`config.mk`:
```
export PLATFORM = ihp-sg13g2
export DESIGN_NAME = argmax_reader_m3
export DESIGN_NICKNAME = d
export VERILOG_FILES = /design/src/rtl/argmax_reader_m3.sv
export SDC_FILE = /design/constraint.sdc
export NUM_CORES = 1
export LEC_CHECK = 0
export BUFFER_PORTS_ARGS = -buffer_cell sg13g2_buf_2
export CORE_UTILIZATION = 28
export DETAILED_ROUTE_END_ITERATION = 16
export GPL_TIMING_DRIVEN = 0
export PLACE_DENSITY = 0.53
export SLEW_MARGIN = 20
export SYNTH_ARGS = -nofsm -noshare
export SYNTH_HDL_FRONTEND = slang
export SYNTH_SLANG_ARGS = --single-unit
export TNS_END_PERCENT = 50
```
`constraint.sdc`:
```
create_clock -name clk -period 4.55 [get_ports clk]
set_input_delay 0.2275 -clock clk [delete_from_list [all_inputs] [get_ports clk]]
set_output_delay 0.2275 -clock clk [all_outputs]
set_load 0.005 [all_outputs]
```
`src/rtl/argmax_reader_m3.sv`:
```
// argmax_reader_m3
//
// Output-layer classifier. When the layer-2 block raises M2done, this block
// walks raddr over every class entry of the layer-2 accumulator register file,
// reads each signed score from regf_data (combinational read), keeps a
// running maximum and reports the winning class with a one-cycle M3done pulse.
//
// Ports
//   clk        in   single clock, rising edge
//   rst        in   asynchronous active-low reset
//   M2done     in   layer-2 complete level; a rising edge starts a sweep
//   regf_data  in   DATA_W score for the address currently on raddr
//   raddr      out  ADDR_W register-file read address
//   busy       out  high while a sweep is in progress
//   class_idx  out  index of the maximum score of the last completed sweep
//   max_val    out  maximum score of the last completed sweep
//   M3done     out  one-cycle pulse when a new result is valid
//   OVER       out  result-valid level, cleared when the next sweep starts
//   dbg_state  out  current FSM state (IDLE=0, READ=1, DONE=2)
//
// Handshake: there is no back-pressure. A sweep is requested by a 0->1
// transition of M2done seen in IDLE; requests arriving while READ or DONE
// are dropped. The register file must present regf_data for raddr within
// the same cycle. The result is qualified by M3done (pulse) or OVER (level).
module argmax_reader_m3 #(
    parameter int N_CLASS = 10,
    parameter int ADDR_W  = 4,
    parameter int DATA_W  = 32
) (
    input  logic              clk,
    input  logic              rst,
    input  logic              M2done,
    input  logic [DATA_W-1:0] regf_data,
    output logic [ADDR_W-1:0] raddr,
    output logic              busy,
    output logic [ADDR_W-1:0] class_idx,
    output logic [DATA_W-1:0] max_val,
    output logic              M3done,
    output logic              OVER,
    output logic [1:0]        dbg_state
);

    localparam logic [1:0] S_IDLE = 2'd0;
    localparam logic [1:0] S_READ = 2'd1;
    localparam logic [1:0] S_DONE = 2'd2;

    localparam logic [ADDR_W-1:0] LAST_ADDR = ADDR_W'(N_CLASS - 1);

    logic [1:0]        state_q,     state_d;
    logic              m2_q;
    logic [ADDR_W-1:0] raddr_q,     raddr_d;
    logic              busy_q,      busy_d;
    logic [ADDR_W-1:0] class_idx_q, class_idx_d;
    logic [DATA_W-1:0] max_val_q,   max_val_d;
    logic              m3done_q,    m3done_d;
    logic              over_q,      over_d;
    logic [DATA_W-1:0] work_max_q,  work_max_d;
    logic [ADDR_W-1:0] work_idx_q,  work_idx_d;

    logic              start;
    logic              take_new;
    logic [DATA_W-1:0] cand_max;
    logic [ADDR_W-1:0] cand_idx;

    // m2_q resets to 0, so M2done already high at reset release is a start.
    assign start = M2done & ~m2_q;

    // Address 0 seeds the running max unconditionally; later addresses
    // replace it only on a strictly greater signed score, so ties keep the
    // lower index.
    assign take_new = (raddr_q == '0) ||
                      ($signed(regf_data) > $signed(work_max_q));
    assign cand_max = take_new ? regf_data : work_max_q;
    assign cand_idx = take_new ? raddr_q   : work_idx_q;

    always_comb begin
        state_d     = state_q;
        raddr_d     = raddr_q;
        busy_d      = busy_q;
        class_idx_d = class_idx_q;
        max_val_d   = max_val_q;
        m3done_d    = 1'b0;
        over_d      = over_q;
        work_max_d  = work_max_q;
        work_idx_d  = work_idx_q;

        case (state_q)
            S_IDLE: begin
                raddr_d = '0;
                if (start) begin
                    state_d = S_READ;
                    busy_d  = 1'b1;
                    over_d  = 1'b0;
                end
            end
            S_READ: begin
                work_max_d = cand_max;
                work_idx_d = cand_idx;
                if (raddr_q == LAST_ADDR) begin
                    // Publish including the compare of the last entry.
                    class_idx_d = cand_idx;
                    max_val_d   = cand_max;
                    raddr_d     = '0;
                    busy_d      = 1'b0;
                    m3done_d    = 1'b1;
                    over_d      = 1'b1;
                    state_d     = S_DONE;
                end else begin
                    raddr_d = raddr_q + ADDR_W'(1);
                end
            end
            S_DONE: begin
                state_d = S_IDLE;
            end
            default: begin
                state_d = S_IDLE;
                raddr_d = '0;
                busy_d  = 1'b0;
            end
        endcase
    end

    always_ff @(posedge clk or negedge rst) begin
        if (!rst) begin
            state_q     <= S_IDLE;
            m2_q        <= 1'b0;
            raddr_q     <= '0;
            busy_q      <= 1'b0;
            class_idx_q <= '0;
            max_val_q   <= '0;
            m3done_q    <= 1'b0;
            over_q      <= 1'b0;
            work_max_q  <= '0;
            work_idx_q  <= '0;
        end else begin
            state_q     <= state_d;
            m2_q        <= M2done;
            raddr_q     <= raddr_d;
            busy_q      <= busy_d;
            class_idx_q <= class_idx_d;
            max_val_q   <= max_val_d;
            m3done_q    <= m3done_d;
            over_q      <= over_d;
            work_max_q  <= work_max_d;
            work_idx_q  <= work_idx_d;
        end
    end

    assign raddr     = raddr_q;
    assign busy      = busy_q;
    assign class_idx = class_idx_q;
    assign max_val   = max_val_q;
    assign M3done    = m3done_q;
    assign OVER      = over_q;
    assign dbg_state = state_q;

endmodule

```
Word level (Yosys, flattened, before mapping)
Cells that the tools add are included.

storage, ports and cells
  bits in registers = 82
  input port bits = 35
  output and inout port bits = 45
  logic and storage cells = 43

operators by class
  add/sub/neg operators = 1
  order comparisons = 1
  eq/ne operators = 5
  muxes and demuxes = 15
  bitwise logic cells = 3
  reductions and logical operators = 8

operators with widths
  cell                                           count
  > comparator 32 bit                            1
  two-way mux 32 bit                             1
  two-way mux 4 bit                              2
  case mux 4 bit (2 select lines)                1
  two-way mux 1 bit                              6
  AND reduction 3 bit                            2
  adder 4 x 1 -> 4 bit, second input constant    1
  == test 4 bit, second input constant           1
  logical NOT 4 bit                              1
  two-way mux 2 bit                              2
  != test 2 bit, second input constant           2
  case mux 2 bit (2 select lines)                1
  AND reduction 2 bit                            2
  case mux 1 bit (3 select lines)                1
  == test 2 x 1 -> 1 bit, second input constant  1
  == test 2 bit, second input constant           1
  logical NOT 2 bit                              1
  NOT 1 bit                                      2
  case mux 1 bit (2 select lines)                1
  nonzero test 2 bit                             1
  AND 1 bit                                      1
  logical OR 1 bit                               1

Logic depth before layout (Yosys ltp)
Gate-level depths: netlist of the first run.

  depth in word-level cells = 4
  gate-level depth with buffers = 12
  gate-level depth less buffers = 9

Least setup slack after synthesis of the first run
Ideal clock, no wire load.

  path kind = input -> register
  from = input regf_data[14]
  to = register work_max_q[16]
  library setup time = 122 ps
  data arrival time = 1469 ps
  required time = 4428 ps
  slack = 2959 ps
  stages = 12
  buffers on the path = 3
  cells stage by stage = xor2_1 -> nor4_2 -> nand3_1 -> nor4_2 -> o21ai_1 -> nand3_1 -> a21oi_2 -> buf_8 -> nor2_2 -> buf_8 -> buf_16 -> mux2_1

between the ends
  cells in the longest elaborated chain, start to end = 3

RTL lines
  element                 line  text
  start: declaration      33    input logic [DATA_W-1:0] regf_data,
  > comparator 32 bit     72    ($signed(regf_data) > $signed(work_max_q));
  logical OR 1 bit        71    assign take_new = (raddr_q == '0) ||
  two-way mux 32 bit      73    assign cand_max = take_new ? regf_data : work_max_q;
  end signal: assignment  144   work_max_q <= work_max_d;
  end: declaration        57    logic [DATA_W-1:0] work_max_q, work_max_d;

No other way between the ends.
A chain may end at the register's enable or synchronous reset.

Worst setup path after layout of the first run
  from = register work_max_q[16]
  to = register work_max_q[17]

between the ends
  cells in the longest elaborated chain, start to end = 3

RTL lines
  element              line
  > comparator 32 bit  72
  logical OR 1 bit     71
  two-way mux 32 bit   73

No other way between the ends.

==> metrics.md, run 1 <==
| Metric | Value |
|---|---|
| Synth top area share | slightly above 50% |
| Final setup fails | 0 |
| Clock-pin slew on the worst setup and hold paths | 30 ps |
| Switch share | between 20% and 30% |
| Crit-path max FO | 8 |
| DP Area | between 8000 and 9000 µm² |
| Reg-to-reg endpoint | work_max_q[17]$_DFFE_PN0P_ |
| Synth warnings | 1 |
| Largest net degree at the start of global routing | 17 |
| Slew HR | a little over four fifths |
| Critical path type | reg2reg |
| Via count | roughly 3300 |
| Setup crit start | work_max_q[16]$_DFFE_PN0P_ |
| Tightest hold margin | approximately 140 ps |
| Max IR drop VDD | roughly 0.0024 V |
| Top-count cell post-synth | mux2_1 |
| Syn Std Cell Area | about 7900 µm² |
| CP endpoint kind | flop |
| PortBufs | 79 |
| DIE AREA | a little over 40000 µm² |
| Crit-path cells | xnor2_1 > and4_1 > nand3_1 > nor4_2 > o21ai_1 > nand3_1 > a21oi_2 > buf_8 > nor2_2 > buf_8 > buf_1 > buf_16 > buf_1 > mux2_1 |
| Critical path endpoint | work_max_q[17]$_DFFE_PN0P_ |
| Total GRT Usage | 5.577% |
| Max-fanout violation count | 1 |
| Well Taps | 0 |
| CP top delay family | buffers and inverters |
| Drt pass-1 iters | 4 |
| Combinational share of power | a little over a third |
| Fin area | just under 10000 µm² |
| Die Height | roughly 200 µm |
| Initial antenna violation count | 0 |
| I/O Pins | 80 |
| Post-DP HPWL | ~13 mm |
| Syn_nets | around 430 |
| RSZ-0062 raised after global routing | no |
| Vias in the first global route | ~3600 |
| Hold Path Class | in2reg |
| Worst slew pin tran | slightly below 400 ps |
| Initial cell density of the core | 28.42% |
| Drc violations | 0 |
| Critical path depth | 14 |
| Storage cell area | 4017 µm² |
| Worst path slowest cell | buf_1 |
| Antenna diode count | 0 |
| DRT Wirelength | ~16 mm |
| Leak | approximately 1200 nW |
| Buf/Inv on CP | 5 |
| Post-synthesis sequential area ratio | about half |
| Tot Pwr | around 3.7 mW |
| Top_reg_cell synth | dfrbpq_1 |
| Worst skew pair latency | approximately 300 ps |
| Yosys cell types | 29 |
| Slowest stage delay, CP | between 300 and 400 ps |
| Setup TNS Final | 0 ps |
| Final net count | 550 |
| Failing checks | fanout limit |
| Int Pwr | between 2 and 3 mW |
| Longest Clk Path Bufs | 2 |
| Pwr Density | 385.8 nW/µm² |
| Worst reg2reg path depth | 14 |
| DRT antenna net count | 0 |
| Worst R2R Start | work_max_q[16]$_DFFE_PN0P_ |
| Outcome | complete, but fails checks |
| Reg2reg setup slack | approximately 2000 ps |
| Commonest cells in the netlist | mux2_1 (93), dfrbpq_1 (82), o21ai_1 (29) |
| Clock power share | a little over a fifth |
| Multi-input gate area | roughly 3400 µm² |
| GRT overflow | 0 |
| H-tree levels | 4 |
| Max Cap Violations | 0 |
| Sw Pwr | roughly 920 µW |
| Clock sink count | between 80 and 90 |
| Core area | 27860 µm² |
| Syn Area/Cell | 20.25 µm² |
| GP Congestion | roughly 0.49 |
| Flops & latches, synth | 82 |
| Top post-synthesis cells by area | dfrbpq_1 (51%), mux2_1 (21%), o21ai_1 (3.3%) |
| Final worst path period need | 2536 ps |
| Fin. Hold Viols | 0 |
| Critical path required time | 4730 ps |
| Sequential power share | between 40% and 50% |
| # fillers | 1775 |
| TritonCTS buffer count | 17 |
| Die width | 203.2 µm |
| Syn Inst Count | 391 |
| First-pass GRT wire length | roughly 25 mm |
| Share of layout cells above drive strength 1 | 21.25% |
| Clock tree from TritonCTS | built |
| Fmax | ~390 MHz |
| CP Launch Type | flop |
| Yosys top cell by area | dfrbpq_1 |
| DRT iter0 DRCs | 185 |
| Tcrit/Tclk final | between 50% and 60% |
| Clk root buf | buf_8 |
| Setup skew after layout | roughly 4.5 ps |
| P&R area growth vs syn | 21.98% |
| Final slew viol count | 0 |
| CP arrival | ~2700 ps |
| Routed len/inst | 30.58 µm |
| Via/cell ratio | ~6.2 |
| Cell Rows | 44 |
[worst min path at each step]
stage,startpoint,to,slack (ps),cells past startpoint
3_3_place_gp,busy$_DFFE_PN0P_,busy$_DFFE_PN0P_,280,2
4_1_cts,M2done,m2_q$_DFF_PN0_,2,1
6_report,regf_data[4],work_max_q[4]$_DFFE_PN0P_,140,2
3_5_place_dp,busy$_DFFE_PN0P_,busy$_DFFE_PN0P_,280,2
5_1_grt,regf_data[4],work_max_q[4]$_DFFE_PN0P_,100,2
2_1_floorplan,M2done,m2_q$_DFF_PN0_,260,0
[layout by cell type (no fill, tap or decap)]
cell type,count
nor4_2,5
mux2_1,93
a21oi_1,10
a221oi_1,4
buf_1,35
nand4_1,1
nor2_1,14
buf_16,19
nor2_2,1
or2_1,1
a22oi_1,6
dlygate4sd3_1,1
xnor2_1,6
dfrbpq_1,82
nor2b_1,22
nor3_1,4
a21o_1,3
nand2_1,13
xor2_1,10
nand2b_1,20
a21oi_2,1
nand3b_1,2
nor4_1,4
o21ai_1,29
inv_1,39
buf_8,6
nand3_1,13
nor3_2,1
and4_1,1
and2_1,2
buf_2,79
[stage by stage]
stage               setup slack [ps]  std cells  utilization, %
finish                          2014        527           34.66
global placement                2565        470           30.99
floorplan                       2959        391               -
global route                    1756        527           34.66
CTS                             1920        526           34.61
detailed placement              1859        495           31.64
[per-layer routing]
metal	track usage (%)	routed length, µm	up-vias
Metal2	13.35	8394	1534
Metal5	0	0	-
Metal3	9.351	7567	33
Metal1	-	-	1698
Metal4	0.02158	154	0
[registers in the layout, summed over array words and instances, names as in the netlist]
signal / cells
M3done: 1
OVER: 1
busy: 1
class_idx: 4
dbg_state: 2
m2_q: 1
max_val: 32
raddr: 4
work_idx_q: 4
work_max_q: 32
[timing repair]
item	CTS	global route
resized for setup	0	0
hold endpoints to repair	0	1
hold buffers	0	1
setup buffers	0	0
[layout make-up]
cell class / count / share of cell area (%)
flip-flops and latches: 82 / 41.59
multi-input cells: 266 / 35.60
repair buffers: 105 / 9.468
clock buffers: 17 / 7.759
plain buffers: 18 / 3.382
inverters: 25 / 1.409
clock inverters: 14 / 0.7890
[kinds of logic (layout without fill, tap and decap cells)]
family | count (synthesis) | count (layout) | synth area share (%)
AND/OR/NAND/NOR | 104 | 104 | 12.49
AO/OA/AOI/OAI | 53 | 53 | 6.688
buffers and inverters | 43 | 179 | 5.843
XOR/XNOR | 16 | 16 | 2.933
flip-flops | 82 | 82 | 50.73
multiplexers | 93 | 93 | 21.31
[power by group through the flow]
stage | combinational, mW | sequential (mW) | clock (mW)
after floorplan | 0.977 | 1.59 | 0
after global placement | 1.30 | 1.62 | 0
after detailed placement | 1.35 | 1.63 | 0
after CTS | 1.36 | 1.62 | 0.803
after global routing | 1.46 | 1.65 | 0.836
final | 1.32 | 1.62 | 0.785
No activity file was read; power rests on OpenSTA's default activity.
==> inputs of run 2 (changes only) <==
- PLACE_DENSITY: 0.53 -> 0.54
- clock period: 4.55 -> 2.29 ns (I/O delays scaled with it)
==> metrics.md, run 2 (same netlist as run 1, synthesis figures left out) <==
| Metric | Value |
|---|---|
| PortBufs | 79 |
| Clock power share | a little over a fifth |
| Pwr Density | roughly 760 nW/µm² |
| Share of layout cells above drive strength 1 | 22.03% |
| Inst Count DP | just under 500 |
| Clk root buf | buf_8 |
| Combinational share of power | between 30% and 40% |
| Cell Rows | 44 |
| Total GRT Usage | under 10% |
| Slew HR | a little over four fifths |
| Initial cell density of the core | about 28% |
| GP Congestion | about 0.50 |
| TritonCTS buffer count | 17 |
| Tcrit/Tclk final | 91.34% |
| Antenna diode count | 0 |
| Max IR drop VDD | between 0.006 and 0.007 V |
| Worst reg2reg path depth | 12 |
| WL Metal4 | slightly below 90 µm |
| CP endpoint kind | flop |
| Fin util | between 30% and 40% |
| Failing checks | fanout limit |
| Metal3 wire len | 7.508 mm |
| Drc violations | 0 |
| Worst skew pair latency | around 300 ps |
| Setup skew after layout | around 2 ps |
| Reg-to-reg endpoint | max_val[7]$_DFFE_PN0P_ |
| Critical path type | reg2reg |
| Max Cap Violations | 0 |
| Die width | approximately 200 µm |
| Via/cell ratio | 5.934 |
| Hold Path Class | in2reg |
| Longest Clk Path Bufs | 2 |
| DIE AREA | between 40000 and 50000 µm² |
| Routed len/inst | 29.86 µm |
| RSZ-0062 raised after global routing | no |
| CP arrival | about 2300 ps |
| Sequential power share | a little over two fifths |
| Crit-path max FO | 8 |
| Highest metal used | Metal4 |
| DRT Wirelength | about 16 mm |
| Drt pass-1 iters | 4 |
| Final setup fails | 0 |
| Largest net degree at the start of global routing | 17 |
| Commonest cells after routing, fill and taps aside | mux2_1 (93), dfrbpq_1 (81), buf_2 (79) |
| DRT antenna net count | 0 |
| Leak | roughly 1200 nW |
| Commonest non-fill, non-tap cell in the layout | mux2_1 |
| Clock tree from TritonCTS | built |
| Clock sink count | a little over 80 |
| Well Taps | 0 |
| Fmax | between 400 and 500 MHz |
| Die Height | ~200 µm |
| Hold path endpoint | work_max_q[27]$_DFFE_PN0P_ |
| Worst slew pin tran | slightly above 400 ps |
| Int Pwr | about 5.6 mW |
| Switch share | approximately a quarter |
| Reg2reg setup slack | ~200 ps |
| Tightest hold margin | 25.74 ps |
| Hold Path Depth | 2 |
| Initial antenna violation count | 0 |
| Clock-pin slew on the worst setup and hold paths | about 30 ps |
| H-tree levels | 4 |
| GRT overflow | 0 |
| First-pass GRT wire length | 23.93 mm |
| Non-Filler Instances | 531 |
| DRT iter0 DRCs | 190 |
| Final worst path period need | between 2000 and 2500 ps |
| P&R area growth vs syn | 23.19% |
| Max-fanout violation count | 1 |
| Critical path required time | roughly 2500 ps |
| Core area | 27860 µm² |
| WL Metal2 | between 8 and 9 mm |
| Worst R2R Start | work_max_q[17]$_DFFE_PN0P_ |
| Final net count | around 550 |
| Fin. Hold Viols | 0 |
| Final slew viol count | 0 |
| Post-DP HPWL | roughly 12 mm |
| Sw Pwr | 1.825 mW |
| Critical hold path startpoint | regf_data[27] |
| Vias in the first global route | about 3500 |
| CP Launch Type | flop |
| Via count | 3151 |
| I/O Pins | 80 |
| Outcome | complete, but fails checks |
==> run 2: cell count changes in the layout (fill, tap and decap cells not counted) <==
cell	delta
buf_4	+3
dfrbpq_1	-1
dlygate4sd3_1	+3
buf_8	+1
dfrbpq_2	+1
buf_1	-3
==> run 2: critical path: stages (launching register included) <==
cell	delay, ps
dfrbpq_1	210
xor2_1	120
nor4_2	140
nand3_1	180
nor4_2	230
buf_1	130
a22oi_1	90
a21oi_2	110
buf_8	110
buf_8	80
buf_1	230
mux2_1	220
mux2_1	110
==> run 2: worst max-delay path by stage <==
stage	end	startpoint	depth (start not counted)	slack, ps
detailed placement	work_max_q[22]$_DFFE_PN0P_	work_max_q[14]$_DFFE_PN0P_	14	-290
finish	max_val[7]$_DFFE_PN0P_	work_max_q[17]$_DFFE_PN0P_	12	200
CTS	work_max_q[22]$_DFFE_PN0P_	work_max_q[14]$_DFFE_PN0P_	14	4
global route	max_val[7]$_DFFE_PN0P_	work_max_q[17]$_DFFE_PN0P_	12	40
global placement	work_max_q[24]$_DFFE_PN0P_	work_max_q[16]$_DFFE_PN0P_	12	400
floorplan	work_max_q[16]$_DFFE_PN0P_	work_max_q[16]$_DFFE_PN0P_	12	710
==> run 2: timing repair <==
item | 4_1_cts | 5_1_grt
setup endpoints to repair | 28 | 24
endpoints found under the hold margin | 1 | 3
hold buffers | 1 | 3
setup buffers | 1 | 0
gates resized for setup | 4 | 6
pin swaps | 1 | 3
==> run 2: power groups by stage <==
stage,Sequential [mW],Combinational (mW),Clock [mW]
2_1_floorplan,3.16,1.94,0
3_3_place_gp,3.22,2.59,0
3_5_place_dp,3.23,2.66,0
4_1_cts,3.22,2.68,1.60
5_1_grt,3.28,2.92,1.66
6_report,3.22,2.67,1.56
==> run 2: routing by layer <==
metal / vias up / GRT usage, %
Metal2: 1429 / 12.38
Metal3: 27 / 9.119
Metal1: 1695 / -
Metal5: - / 0
Metal4: 0 / 0
==> run 2: final cells by class <==
cell class,count,area (µm²)
multi-input combinational,266,3438
clock buffer,17,749.3
inverter,25,136.1
clock inverter,14,76.20
timing repair buffer,109,1009
buffer,18,326.6
fill,1771,18110
sequential,82,4019
==> run 2: through the flow <==
stage	TNS, ps	instance area, µm²	total power, mW	worst slack [ps]
2_1_floorplan	0	7918	5.103	712.5
3_3_place_gp	0	8635	5.802	400.7
3_5_place_dp	-6523	8816	5.896	-290.3
4_1_cts	0	9673	7.505	4.301
5_1_grt	0	9754	7.870	35.77
6_report	0	9754	7.453	198.3
==> inputs of run 3 (changes only) <==
- CELL_PAD_IN_SITES_DETAIL_PLACEMENT: unset -> 1
- CELL_PAD_IN_SITES_GLOBAL_PLACEMENT: unset -> 2
- CORE_ASPECT_RATIO: unset -> 1.2
- PLACE_DENSITY: 0.54 -> 0.7
==> metrics.md, run 3 (same netlist as run 1, synthesis figures left out) <==
| Metric | Value |
|---|---|
| Setup TNS Final | 0 ps |
| Share of layout cells above drive strength 1 | approximately 22% |
| Vias in the first global route | approximately 3700 |
| Hold path endpoint | work_max_q[13]$_DFFE_PN0P_ |
| Worst reg2reg path depth | 11 |
| Commonest cells after routing, fill and taps aside | mux2_1 (93), dfrbpq_1 (80), buf_2 (79) |
| Via/cell ratio | between 6 and 7 |
| Worst slew pin tran | between 300 and 400 ps |
| Hold Path Depth | 2 |
| Critical hold path startpoint | regf_data[13] |
| Tot Pwr | 7.480 mW |
| Max-fanout violation count | 1 |
| Combinational share of power | 36.1% |
| First-pass GRT wire length | approximately 25 mm |
| Initial antenna violation count | 0 |
| Fmax | around 480 MHz |
| WL Metal4 | between 20 and 30 µm |
| Fin. Hold Viols | 0 |
| Core area | 27780 µm² |
| DRT antenna net count | 0 |
| Die Height | 219.2 µm |
| Cell Rows | 48 |
| Inst Count DP | ~500 |
| Worst skew pair latency | 300 ps |
| DRT iter0 DRCs | 140 |
| Post-DP HPWL | between 10 and 15 mm |
| Max IR drop VDD | roughly 0.0055 V |
| Slew HR | a little over four fifths |
| I/O Pins | 80 |
| Reg-to-reg endpoint | max_val[22]$_DFFE_PN0P_ |
| Final slew viol count | 0 |
| Setup skew after layout | about 7.7 ps |
| Worst R2R Start | work_max_q[10]$_DFFE_PN0P_ |
| Final setup fails | 0 |
| Final worst path period need | around 2100 ps |
| RSZ-0062 raised after global routing | no |
| Die width | about 190 µm |
| Critical path required time | approximately 2500 ps |
| Longest Clk Path Bufs | 2 |
| WL Metal2 | between 9 and 10 mm |
| GP Congestion | 0.4870 |
| Switch share | approximately a quarter |
| Fin util | 35.31% |
| Hold Path Class | in2reg |
| Non-Filler Instances | approximately 540 |
| Clock-pin slew on the worst setup and hold paths | about 30 ps |
| Clock sink count | 82 |
| Commonest non-fill, non-tap cell in the layout | mux2_1 |
| Critical path type | reg2reg |
| GRT overflow | 0 |
| Int Pwr | between 5 and 6 mW |
| Total GRT Usage | 5.617% |
| Drc violations | 0 |
| PortBufs | 79 |
| DRT Wirelength | 16.59 mm |
| Worst path slowest cell | nor4_2 |
| Crit-path max FO | 8 |
| Failing checks | fanout limit |
| Leak | ~1200 nW |
| Well Taps | 0 |
| Via count | approximately 3200 |
| Initial cell density of the core | 28.50% |
| Routed len/inst | between 30 and 40 µm |
| Outcome | complete, but fails checks |
| TritonCTS buffer count | 17 |
| Largest net degree at the start of global routing | 17 |
| P&R area growth vs syn | 23.90% |
| Sequential power share | a little over two fifths |
| DIE AREA | between 40000 and 50000 µm² |
| CP endpoint kind | flop |
| Clk root buf | buf_8 |
| Reg2reg setup slack | approximately 210 ps |
| Max Cap Violations | 0 |
| Sw Pwr | between 1.5 and 2 mW |
| # fillers | roughly 1900 |
| Tcrit/Tclk final | about nine tenths |
| Storage cell area | between 4000 and 5000 µm² |
| Clock tree from TritonCTS | built |
| Multi-input gate area | 3438 µm² |
| Antenna diode count | 0 |
| H-tree levels | 4 |
| Pwr Density | about 760 nW/µm² |
| CP Launch Type | flop |
| Clock power share | 20.9% |
| CP arrival | 2260 ps |
| Metal3 wire len | 7.153 mm |
| Drt pass-1 iters | 4 |
| Final net count | roughly 560 |
| Crit-path cells | xor2_1 > nor4_2 > nand4_1 > nor4_2 > a22oi_1 > a21oi_2 > buf_8 > buf_8 > buf_1 > mux2_1 > mux2_1 |
| Slowest stage delay, CP | 230 ps |
## run 3: cell count changes in the layout (fill, tap and decap cells not counted)
cell / change
dlygate4sd3_1: +3
buf_8: -1
dfrbpq_2: +1
buf_4: +1
dfrbpq_1: -1
buf_1: +2
## run 3: how the worst max path moves through the flow
stage / from / depth (start not counted) / to / slack (ps)
global placement: work_max_q[16]$_DFFE_PN0P_ / 12 / work_max_q[17]$_DFFE_PN0P_ / 420
floorplan: work_max_q[16]$_DFFE_PN0P_ / 12 / work_max_q[16]$_DFFE_PN0P_ / 710
CTS: work_max_q[16]$_DFFE_PN0P_ / 14 / work_max_q[14]$_DFFE_PN0P_ / 2
global route: work_max_q[26]$_DFFE_PN0P_ / 14 / work_max_q[21]$_DFFE_PN0P_ / 10
detailed placement: work_max_q[16]$_DFFE_PN0P_ / 14 / work_max_q[17]$_DFFE_PN0P_ / -260
finish: work_max_q[10]$_DFFE_PN0P_ / 11 / max_val[22]$_DFFE_PN0P_ / 210
## run 3: what timing repair did
item	4_1_cts	5_1_grt
hold buffers	4	3
hold endpoints to repair	4	3
setup buffers	0	3
pin swaps	1	2
gates resized for setup	4	6
setup endpoints to repair	26	25
## run 3: power by group through the flow
stage	Clock (mW)	Combinational (mW)	Sequential [mW]
6_report	1.56	2.70	3.22
5_1_grt	1.65	2.96	3.28
4_1_cts	1.60	2.72	3.22
3_5_place_dp	0	2.70	3.23
3_3_place_gp	0	2.60	3.21
2_1_floorplan	0	1.94	3.16
## run 3: layout make-up
type                    count  share of cell area [%]
multi-input cells         266                   35.05
clock inverters            14                  0.7768
plain buffers              18                   3.329
flip-flops and latches     82                   40.98
repair buffers            114                   10.84
inverters                  25                   1.387
clock buffers              17                   7.638
## run 3: per-layer routing
metal   part of all wire, %  up-vias  track usage, %
Metal1                    -     1709               -
Metal2                   57     1518           14.48
Metal3                   43        8           8.663
Metal4                 0.16        0               0
Metal5                    0        -               0
## run 3: critical path, delay by kind of cell (launching register included)
kind / cells / cell delay (ps)
muxes: 2 / 340
DFF: 1 / 200
xor gates and xnor gates: 1 / 120
buffers and inverters: 3 / 420
AOI/OAI and AO/OA: 2 / 250
and+or+nand+nor: 3 / 640
## run 3: per-stage QoR
| step | setup slack [ps] | hold WS, ps | instance area [µm²] |
|---|---|---|---|
| 2_1_floorplan | 712.5 | 146.7 | 7918 |
| 3_3_place_gp | 419.2 | 212.2 | 8635 |
| 3_5_place_dp | -262.3 | 213.8 | 8816 |
| 4_1_cts | 2.354 | 0.4093 | 9714 |
| 5_1_grt | 14.11 | 0.6966 | 9810 |
| 6_report | 207.3 | 31.82 | 9810 |
